## src/rtl/spatz_cluster_pkg.sv

```systemverilog
// Shared cluster types: barrier controller state encoding.
package spatz_cluster_pkg;

  typedef enum logic [1:0] {
    BarIdle,
    BarGather,
    BarRelease
  } barrier_state_e;

endpackage

```

## src/rtl/spatz_cluster_barrier.sv

```systemverilog
// Cluster hardware barrier: holds participant responses until every masked core
// has arrived, then releases them together; non-participants are bounced straight back.
module spatz_cluster_barrier
  import spatz_cluster_pkg::*;
#(
  parameter int unsigned NrCores  = 4,
  parameter int unsigned GenWidth = 16
) (
  input  logic                clk_i,
  input  logic                rst_ni,
  input  logic [NrCores-1:0]  core_mask_i,
  input  logic [NrCores-1:0]  req_valid_i,
  output logic [NrCores-1:0]  req_ready_o,
  output logic [NrCores-1:0]  rsp_valid_o,
  input  logic [NrCores-1:0]  rsp_ready_i,
  output logic                barrier_done_o,
  output logic [GenWidth-1:0] generation_o
);

  barrier_state_e      state_q, state_d;
  logic [NrCores-1:0]  arrived_q, arrived_d;
  logic [NrCores-1:0]  mask_q, mask_d;
  logic [NrCores-1:0]  bypass_q, bypass_d;
  logic [GenWidth-1:0] gen_q, gen_d;
  logic                done_q, done_d;

  logic [NrCores-1:0]  part;
  logic [NrCores-1:0]  ready;
  logic [NrCores-1:0]  rsp_valid;
  logic [NrCores-1:0]  acc;
  logic [NrCores-1:0]  acc_part;
  logic [NrCores-1:0]  acc_byp;
  logic [NrCores-1:0]  rsp_hs;
  logic                in_release;

  // The mask is live only while idle; once a barrier opens the latched copy rules.
  assign part       = (state_q == BarIdle) ? core_mask_i : mask_q;
  assign in_release = (state_q == BarRelease);

  // Participants enter once per barrier and never during release; others bounce when free.
  assign ready = (part & ~arrived_q & ~bypass_q & {NrCores{~in_release}})
               | (~part & ~bypass_q);

  assign rsp_valid = bypass_q | (arrived_q & {NrCores{in_release}});

  assign acc      = req_valid_i & ready;
  assign acc_part = acc & part;
  assign acc_byp  = acc & ~part;
  assign rsp_hs   = rsp_valid & rsp_ready_i;

  // Next-state and bookkeeping for the barrier FSM.
  always_comb begin
    state_d   = state_q;
    arrived_d = arrived_q;
    mask_d    = mask_q;
    gen_d     = gen_q;
    done_d    = 1'b0;
    bypass_d  = (bypass_q & ~rsp_hs) | acc_byp;

    unique case (state_q)
      BarIdle: begin
        if (acc_part != '0) begin
          mask_d    = core_mask_i;
          arrived_d = acc_part;
          if (acc_part == core_mask_i) begin
            state_d = BarRelease;
            done_d  = 1'b1;
          end else begin
            state_d = BarGather;
          end
        end
      end
      BarGather: begin
        arrived_d = arrived_q | acc_part;
        if ((arrived_q | acc_part) == mask_q) begin
          state_d = BarRelease;
          done_d  = 1'b1;
        end
      end
      BarRelease: begin
        arrived_d = arrived_q & ~rsp_hs;
        if ((arrived_q & ~rsp_hs) == '0) begin
          state_d = BarIdle;
          mask_d  = '0;
          gen_d   = gen_q + GenWidth'(1);
        end
      end
      default: begin
        state_d = BarIdle;
      end
    endcase
  end

  always_ff @(posedge clk_i or negedge rst_ni) begin
    if (!rst_ni) begin
      state_q   <= BarIdle;
      arrived_q <= '0;
      mask_q    <= '0;
      bypass_q  <= '0;
      gen_q     <= '0;
      done_q    <= 1'b0;
    end else begin
      state_q   <= state_d;
      arrived_q <= arrived_d;
      mask_q    <= mask_d;
      bypass_q  <= bypass_d;
      gen_q     <= gen_d;
      done_q    <= done_d;
    end
  end

  // Entry is suppressed while reset is held so every output reads 0.
  assign req_ready_o    = ready & {NrCores{rst_ni}};
  assign rsp_valid_o    = rsp_valid;
  assign barrier_done_o = done_q;
  assign generation_o   = gen_q;

endmodule

```

## config.mk

```make
export PLATFORM = asap7
export DESIGN_NAME = spatz_cluster_barrier
export DESIGN_NICKNAME = d
export VERILOG_FILES = /design/src/rtl/spatz_cluster_pkg.sv /design/src/rtl/spatz_cluster_barrier.sv
export SDC_FILE = /design/constraint.sdc
export NUM_CORES = 1
export LEC_CHECK = 0
export BUFFER_PORTS_ARGS = -buffer_cell BUFx2_ASAP7_75t_R
export CORE_UTILIZATION = 45
export CORNER = BC
export CTS_CLUSTER_DIAMETER = 5
export DETAILED_ROUTE_END_ITERATION = 10
export GPL_ROUTABILITY_DRIVEN = 0
export GPL_TIMING_DRIVEN = 0
export PLACE_DENSITY_LB_ADDON = 0.1
export SYNTH_ARGS = -nofsm -noshare
export SYNTH_HDL_FRONTEND = slang
export SYNTH_SLANG_ARGS = --single-unit
```

## constraint.sdc

```tcl
# times in ps, capacitances in fF
create_clock -name clk_i -period 560 [get_ports clk_i]
set_clock_uncertainty 15 [all_clocks]
set_input_delay 28 -clock clk_i [delete_from_list [all_inputs] [get_ports clk_i]]
set_output_delay 28 -clock clk_i [all_outputs]
set_load 2 [all_outputs]
```

* Word level (Yosys, flattened, before mapping)
Index checks and enable logic that the tools add are counted.
** Word-level totals
- Register bits :: 31
- Output and inout port bits :: 25
- Logic and storage cells :: 59
** Cells by class
- Add/sub/neg operators :: 1
- Equal/unequal tests :: 7
- Muxes and demuxes :: 15
- Bitwise gates (word level) :: 21
- Reductions and logical operators :: 9
** Operators by type and width (count)
- AND 4 bit :: 12
- adder 16 x 1 -> 16 bit (second input constant) :: 1
- two-way mux 4 bit :: 4
- inverter 4 bit :: 4
- bitwise OR 4 bit :: 4
- one-hot mux 4 bit (3 select lines) :: 1
- equality test 4 bit :: 2
- two-way mux 2 bit :: 4
- one-hot mux 4 bit (2 select lines) :: 1
- one-hot mux 2 bit (3 select lines) :: 1
- AND reduction 3 bit :: 2
- logical NOT 4 bit :: 1
- inequality test 2 x 1 -> 1 bit (second input constant) :: 2
- AND reduction 2 bit :: 2
- nonzero test 4 bit :: 1
- two-way mux 1 bit :: 3
- nonzero test 3 bit :: 1
- equality test 2 x 1 -> 1 bit (second input constant) :: 1
- equality test 2 bit (second input constant) :: 1
- logical NOT 2 bit :: 1
- inequality test 2 bit (second input constant) :: 1
- one-hot mux 1 bit (2 select lines) :: 1
- nonzero test 2 bit :: 1
- inverter 1 bit :: 1

* Depth between registers and ports, before layout
Gate-level depths: netlist of run 1.
- Depth in word-level cells :: 12
- Gate-level depth with buffers :: 8
- Depth with buffers taken out :: 6

* Least setup slack after synthesis of run 1
No wires, ideal clock.
- Path kind :: register to register
- Start :: register arrived_q[1]
- End :: register gen_q[15], in the netlist generation_o[15]
- Setup time :: 15.3 ps
- Arrival :: 228.2 ps
- Data required time :: 529.7 ps
- Slack :: 301.5 ps
- Stages on the path, launching flop included :: 7
- Path buffers :: 0
- Clock period less this slack :: 258.5 ps
- Cell sequence :: DFFASRHQNx1 -> OAI22x1 -> OR5x1 -> OR5x1 -> OR5x1 -> NOR2x1 -> XNOR2x1
** Between the ends
- Word-level cells in the longest chain between the ends :: 7
** Ends and longest elaborated chain
- start, declared :: line spatz_cluster_barrier.sv:21 : logic [NrCores-1:0] arrived_q, arrived_d;
- start signal, assigned :: line spatz_cluster_barrier.sv:104 : arrived_q <= arrived_d;
- AND 4 bit :: line spatz_cluster_barrier.sv:44 : assign rsp_valid = bypass_q | (arrived_q & {NrCores{in_release}});
- bitwise OR 4 bit :: line spatz_cluster_barrier.sv:44
- AND 4 bit :: line spatz_cluster_barrier.sv:49 : assign rsp_hs = rsp_valid & rsp_ready_i;
- inverter 4 bit :: line spatz_cluster_barrier.sv:82 : if ((arrived_q & ~rsp_hs) == '0) begin
- AND 4 bit (*) :: line spatz_cluster_barrier.sv:82
- logical NOT 4 bit (*) :: line spatz_cluster_barrier.sv:82
- AND reduction 2 bit (no source line) (*)
- end signal, assigned :: line spatz_cluster_barrier.sv:107 : gen_q <= gen_d;
- end, declared :: line spatz_cluster_barrier.sv:24 : logic [GenWidth-1:0] gen_q, gen_d;
Mark *: on every way between the ends. The rest lies on a longest branch, timed or not.
A chain may end at the register's enable or synchronous reset.

* Worst setup path in the final report of run 1
- Start :: register state_q[1]
- End :: output req_ready_o[0]
** Between the ends
- Word-level cells in the longest chain between the ends :: 7
- Elaborated cells between the ends (all ways) :: 11
** Ends and longest elaborated chain
- start, declared :: line spatz_cluster_barrier.sv:20 : barrier_state_e state_q, state_d;
- start signal, assigned :: line spatz_cluster_barrier.sv:96 : state_q <= BarIdle;
- start signal, assigned :: line spatz_cluster_barrier.sv:103 : state_q <= state_d;
- logical NOT 2 bit :: line spatz_cluster_barrier.sv:37 : assign part = (state_q == BarIdle) ? core_mask_i : mask_q;
- two-way mux 4 bit :: line spatz_cluster_barrier.sv:37
- AND 4 bit (3 in a row) :: line spatz_cluster_barrier.sv:41 : assign ready = (part & ~arrived_q & ~bypass_q & {NrCores{~in_release}})
- bitwise OR 4 bit (*) :: line spatz_cluster_barrier.sv:42 : | (~part & ~bypass_q);
- AND 4 bit (*) :: line spatz_cluster_barrier.sv:113 : assign req_ready_o = ready & {NrCores{rst_ni}};
- end, declared :: line spatz_cluster_barrier.sv:13 : output logic [NrCores-1:0] req_ready_o,
Marks and branches as above.

==> results of run 1 <==
[power groups by stage]
stage	Combinational [uW]	Clock, uW	Sequential [uW]
after floorplan	16.9	0	66.3
after global placement	26.9	0	66.7
after detailed placement	27.0	0	66.7
after CTS	29.6	61.1	64.9
after global routing	31.2	63.2	65.1
final	29.6	60.1	64.9
[registers in the layout, summed over array words and instances, names as in the netlist]
| register | cells |
|---|---|
| arrived_q | 4 |
| barrier_done_o | 1 |
| bypass_q | 4 |
| generation_o | 16 |
| mask_q | 4 |
| state_q | 2 |
[final timing paths]
kind / startpoint / end / slack [ps] / depth (start not counted)
min in group clk_i: req_valid_i[2] / bypass_q[2] / 4 / 3
worst min register to register: generation_o[15] / generation_o[15] / 24 / 1
worst min-delay path: rst_ni / arrived_q[1] / 4 / 2
worst max-delay path: state_q[1] / req_ready_o[0] / 278 / 6
worst max register to register: arrived_q[1] / generation_o[15] / 280 / 6
max in group asynchronous: rst_ni / generation_o[9] / 500 / 2
[cell families after synthesis]
group,after synthesis
compound gates,55
xor+xnor,15
buf+inv,41
flops,31
other cells,1
simple gates,76
[worst reg2reg max path: stages, from the launching register on]
cell and delay [ps]:
DFFASRHQNx1 61, OAI22x1 19, OR5x1 47, OR5x1 50
OR5x1 43, NOR2x1 13, XNOR2x1 17
[metal layers]
metal,track usage,vias up
M1,-,898
M2,0.1751,1233
M5,0.02156,0
M6,0,0
M7,0,-
M3,0.1515,110
M4,0.02474,21
[final cells by class]
type / instances / area (um2)
fill: 394 / 26.26
multi-input combinational: 146 / 15.67
sequential: 31 / 11.75
timing repair buffer: 50 / 3.645
tap: 58 / 1.691
inverter: 31 / 1.400
tie: 31 / 1.356
buffer: 10 / 0.8748
clock buffer: 7 / 0.7727
[through the flow]
| step | cells | worst slack (ps) |
|---|---|---|
| floorplan | 249 | 301.5 |
| global placement | 343 | 286.4 |
| detailed placement | 343 | 285.3 |
| CTS | 363 | 278.1 |
| global route | 364 | 268.6 |
| finish | 364 | 278.3 |
[placed cells by master (no fill, tap or decap), types with 2 or more instances in the layout]
| cell | synthesis | layout |
|---|---|---|
| BUFx6f | 2 | 2 |
| AND5x1 | 3 | 3 |
| AO21x1 | 10 | 10 |
| OA21x2 | 10 | 10 |
| OAI21x1 | 12 | 12 |
| AO221x1 | 2 | 2 |
| INVx1 | 30 | 30 |
| NAND2x1 | 11 | 11 |
| TIEHIx1 | 1 | 31 |
| OR5x1 | 4 | 4 |
| AND4x1 | 3 | 3 |
| OAI22x1 | 5 | 5 |
| XNOR2x2 | 14 | 14 |
| OA211x2 | 4 | 4 |
| NOR2x1 | 15 | 15 |
| OR3x1 | 11 | 11 |
| AND3x1 | 12 | 12 |
| OR4x1 | 6 | 6 |
| BUFx2 | 8 | 63 |
| AND2x2 | 9 | 9 |
| OR2x2 | 2 | 2 |
| AOI21x1 | 5 | 5 |
| AO32x1 | 5 | 5 |
| DFFASRHQNx1 | 31 | 31 |
[repair_timing]
item / 4_1_cts / 5_1_grt
setup buffers: 0 / 0
hold endpoints to repair: 40 / 1
hold buffers: 13 / 1
==> results by group, run 1 <==
Run status
  • Status: completed

Synthesis
  • Syn avg cell area: 0.1358 um2
  • Share of the synthesized area in the top cell type: 0.3951
  • Largest family of logic cells by synthesized area: simple AND/OR/NAND/NOR gates
  • XOR/XNOR Fraction of Synth Area: 0.08137
  • Synthesized-area fraction occupied by adder cells: 0
  • Primary FF master, synth: DFFASRHQNx1
  • Post-synthesis cell count: 219
  • Cell with the most instances after synthesis: DFFASRHQNx1
  • Netlist cell types: 28
  • Post-Syn Area: 29.74 um2
  • Async S/R FF share, synth: 1.000
  • Number of synthesized register bits: 31
  • Most frequent cells after synthesis: 31 x DFFASRHQNx1, 30 x INVx1, 15 x NOR2x1, 14 x XNOR2x2
  • Dominant cells by area after synthesis: DFFASRHQNx1 40%, XNOR2x2 7.5%, OAI21x1 4.7%
  • Leading area contributor after synthesis: DFFASRHQNx1
  • Compound-Gate Fraction of Synth Area: 0.2108
  • Yosys warning count: 1
  • Seq/Total Area, Yosys: 0.3951
  • Post-synthesis simple-gate area fraction: 0.2348

Timing
  • Fin Hold WS: 3.528 ps
  • RSZ-0062 raised after global routing: false
  • Count of pins over their slew limit: 0
  • Max Fclk: 3550 MHz
  • Final Hold Vio Count: 0
  • Setup TNS: 0 ps
  • Relative slew slack: 0.6398
  • Setup violations, final: 0
  • Tmin final: 281.7 ps
  • Worst-margin pin slew: 115.3 ps
  • Fin crit share: 0.5030

Detailed routing
  • Drt first pass iters: 2
  • Via-to-Cell Ratio: between 6 and 7
  • DR WL M3: approximately 290 um
  • Routed WL: 603 um
  • Wire per inst: approximately 1.7 um
  • WL M4: slightly above 50 um
  • Drt drc: 0
  • Top Metal Used: M5
  • DR iter-0 viols: 43
  • WL M2: 240 um
  • Antenna viol nets, final: 0
  • Via count: 2,262

Pwr
  • P_int: ~110 uW
  • Pwr dens: 4159 nW/um2
  • Total Power: 154.6 uW
  • Leakage: about 0.021 uW
  • Clock power frac: 0.389
  • Net Sw Frac: 0.3067
  • Power share of the combinational group: 0.192
  • Worst vdd ir: 0.9732 mV
  • Net load switching power: between 40 and 50 uW
  • Share of power burned in registers: 0.420

CTS
  • CTS tree: done
  • TritonCTS Buffers: 5
  • CTS H-Tree Depth: 2
  • Worst-Skew Late Latency: 37 ps
  • Root buffer cell: BUFx2
  • Sink Count: 31
  • Clock transition at path regs: 22 ps
  • Clock Tree Buf Depth: 2
  • Post-CTS Resized: 0

GRT
  • First-pass GRT wire length: roughly 1000 um
  • Vias in the first global route: 2,143
  • Largest net degree at the start of global routing: 36
  • Aggregate global routing overflow: 0
  • Total Routing Usage GR: 0.07646

Place
  • DP HPWL: 448.4 um
  • Placement Cell Area: 35.37 um2
  • Port Buffer Count: 36

Die
  • Die Y: 10.13 um
  • Die area: 102.6 um2
  • Core footprint: roughly 63 um2
  • Chip Width: 10.13 um
  • Row count: 29
  • Num ports: 39
  • Initial core utilization: 0.4690

Setup path
  • WP data required: about 520 ps
  • Top delay family on crit path: simple AND/OR/NAND/NOR gates
  • CP Launch Type: flip-flop
  • Crit-path max FO: 9
  • Worst Path Arrival: roughly 240 ps
  • Max stage delay on crit path: 46 ps
  • Worst Path Buf+Inv: 3
  • Worst-path cell chain: BUFx2 -> INVx1 -> NAND2x1 -> AO221x1 -> AND3x1 -> BUFx2
  • CP endpoint kind: output port
  • Cell mode on critical path: BUFx2
  • CP max-delay cell: NAND2x1
  • Setup Crit Path Kind: flip-flop to output port

Job
  • Max Cap Violations: 0

Finish
  • Finished Core Util: 0.5860
  • Synthesis-to-layout area growth: 24.95%
  • # diodes: 0
  • Final Cell Area: 37.16 um2
  • Share of cells above drive strength 1: 0.3562
  • NumNets Final: 320

Min path
  • Hold Path Class: input port to async pin
Note: power is estimated with default switching activity, not from simulation.
==> run 2: changes to the inputs <==
==> constraint.sdc (replaced) <==
# times in ps, capacitances in fF
create_clock -name clk_i -period 260 [get_ports clk_i]
set_clock_uncertainty 15 [all_clocks]
set_input_delay 13 -clock clk_i [delete_from_list [all_inputs] [get_ports clk_i]]
set_output_delay 13 -clock clk_i [all_outputs]
set_load 2 [all_outputs]
==> run 2 against run 1 <==
Net effect:
- power up 120%
- global-route usage up 0.33 points
- flip-flop and latch count unchanged
- via count up 4.7%
- sequential share of layout area down 1.4 points
- final area up 4.7%
- routed wire length up 5.5%
- hold slack worse by 1.9 ps
- die area unchanged
- highest routed layer unchanged
==> results by group, run 2 (synthesis results as in run 1) <==
CTS
  • Clock transition at path regs: 22 ps (about the same)
  • Worst-Skew Late Latency: 37 ps (about the same)
  • Sink Count: 31 (unchanged)
  • CTS H-Tree Depth: 2 (unchanged)
  • Root buffer cell: BUFx2
  • TritonCTS Buffers: 5 (unchanged)
  • Clock Tree Buf Depth: 2 (unchanged)
  • CTS tree: done

Finish
  • Max reg flops: 16 (unchanged)
  • # diodes: 0 (unchanged)
  • Finished Core Util: 0.6136 (+0.02759)
  • NumNets Final: 341 (+6.6%)
  • Synthesis-to-layout area growth: 30.83%
  • Most frequent cells in the layout: 74 x BUFx2, 31 x DFFASRHQNx1, 31 x TIEHIx1
  • Share of cells above drive strength 1: 0.4037 (+0.04746)
  • Non-Filler Instances: 385 (+5.8%)
  • Most common cell after layout, fill and taps aside: BUFx2

Run status
  • Status: completed

Timing
  • Worst-margin pin slew: 104.2 ps (-11.10 ps)
  • Fin crit share: 0.9820
  • Tmin final: between 200 and 300 ps
  • Max Fclk: 3917 MHz
  • Setup TNS: 0 ps (unchanged)
  • Fin worst setup slack: 4.670 ps (-273.6 ps)
  • Final Hold Vio Count: 0 (unchanged)
  • Relative slew slack: 0.6745 (+0.03470)
  • RSZ-0062 raised after global routing: false
  • Count of pins over their slew limit: 0 (unchanged)
  • Setup violations, final: 0 (unchanged)

Place
  • Port Buffer Count: 36 (unchanged)
  • Dpl ws: -14.70 ps (-300.0 ps)
  • DP HPWL: 448.4 um (unchanged)
  • Placed cells: 343 (unchanged)

Setup path
  • Max stage delay on crit path: 57 ps (+10 ps)
  • CP max-delay cell: DFFASRHQNx1
  • Cell mode on critical path: OR5x1
  • Worst-path cell chain: OR3x1 -> OR4x1 -> OR5x1 -> OR5x1 -> NOR2x1 -> XNOR2x1
  • WP data required: 268 ps (-249 ps)
  • Top delay family on crit path: simple AND/OR/NAND/NOR gates
  • Worst Path Arrival: 264 ps (+25 ps)
  • Crit-path max FO: 5 (-4)
  • Setup Crit Path Kind: flip-flop to flip-flop
  • Worst Path Buf+Inv: 0 (-3)
  • CP Launch Type: flip-flop
  • CP endpoint kind: flip-flop

GRT
  • First-pass GRT wire length: 1036 um (+3.9%)
  • Largest net degree at the start of global routing: 32 (-11%)
  • Aggregate global routing overflow: 0 (unchanged)
  • Total Routing Usage GR: 0.07976 (+0.003299)
  • Vias in the first global route: 2,192 (+2.3%)

Detailed routing
  • DR iter-0 viols: 59 (+37%)
  • Via count: 2,369 (+4.7%)
  • Drt first pass iters: 2 (unchanged)
  • Wire per inst: 1.652 um (-0.28%)
  • Drt drc: 0 (unchanged)
  • Top Metal Used: M5
  • WL M2: 254 um (+5.8%)
  • DR WL M3: 312 um (+6.1%)
  • Routed WL: 636 um (+5.5%)
  • Via-to-Cell Ratio: 6.153 (-0.98%)
  • WL M4: 52 um (+2.0%)
  • Antenna viol nets, final: 0 (unchanged)

Min path
  • Hold Path Class: input port to flip-flop

Die
  • Chip Width: 10.13 um (unchanged)
  • Row count: 29 (unchanged)
  • Die Y: 10.13 um (unchanged)
  • Initial core utilization: 0.4690 (unchanged)
  • Die area: 102.6 um2 (unchanged)
  • Core footprint: 63.42 um2 (unchanged)
  • Num ports: 39 (unchanged)

Job
  • Max Cap Violations: 0 (unchanged)

Pwr
  • Pwr dens: 8702 nW/um2 (+110%)
  • Total Power: 338.6 uW (+120%)
  • Worst vdd ir: 2.106 mV (+120%)
  • Leakage: 0.02289 uW (+9.3%)
==> run 2: metal layers <==
layer,GRT usage,vias to the layer above
M5,0.02156,0
M4,0.02474,21
M7,0,-
M3,0.1593,113
M2,0.1830,1295
M6,0,0
M1,-,940
==> run 2: area by class of cell <==
class | instances | area, um2
Multi-Input combinational cell | 146 | 15.75
Inverter | 31 | 1.400
Clock buffer | 7 | 0.7727
Fill cell | 385 | 24.51
Buffer | 10 | 0.8894
Tap cell | 58 | 1.691
Timing Repair Buffer | 71 | 5.307
Tie cell | 31 | 1.356
Sequential cell | 31 | 11.75
==> run 2: tightest hold or removal path: cells and delay by family <==
kind	cells	cell delay, ps
buf+inv	1	11
compound gates	2	21
simple gates	2	22
==> run 2: stage by stage <==
| stage | cell area (um2) | hold WS (ps) |
|---|---|---|
| 2_1_floorplan | 31.06 | -18.90 |
| 3_3_place_gp | 35.37 | 9.378 |
| 3_5_place_dp | 35.37 | 9.391 |
| 4_1_cts | 38.29 | 0.07291 |
| 5_1_grt | 38.91 | 0.2310 |
| 6_report | 38.91 | 1.596 |
==> run 2: worst paths after layout <==
path,end,start,depth (start not counted),slack (ps)
setup / recovery,generation_o[15],generation_o[3],6,5
hold / removal,arrived_q[1],req_valid_i[1],5,2
setup reg to reg,generation_o[15],generation_o[3],6,5
hold reg to reg,generation_o[15],generation_o[15],1,24
max in group asynchronous,generation_o[9],rst_ni,3,195
min in group asynchronous,arrived_q[1],rst_ni,3,8
==> run 2: report_power, final <==
part | switching [uW] | total (uW) | internal (uW) | leakage (uW)
Combinational | 35.2 | 69.3 | 34.1 | 0.0188
Clock | 60.7 | 130 | 69.0 | 0.000598
Sequential | 8.20 | 140 | 132 | 0.00348
Total | 104 | 339 | 235 | 0.0229
==> run 2: what timing repair did <==
action	CTS	global route
hold endpoints to repair	43	1
hold buffers	25	1
setup buffers	3	6
endpoints found under the setup margin	5	10
gates resized for setup	1	2
pin swaps	1	2
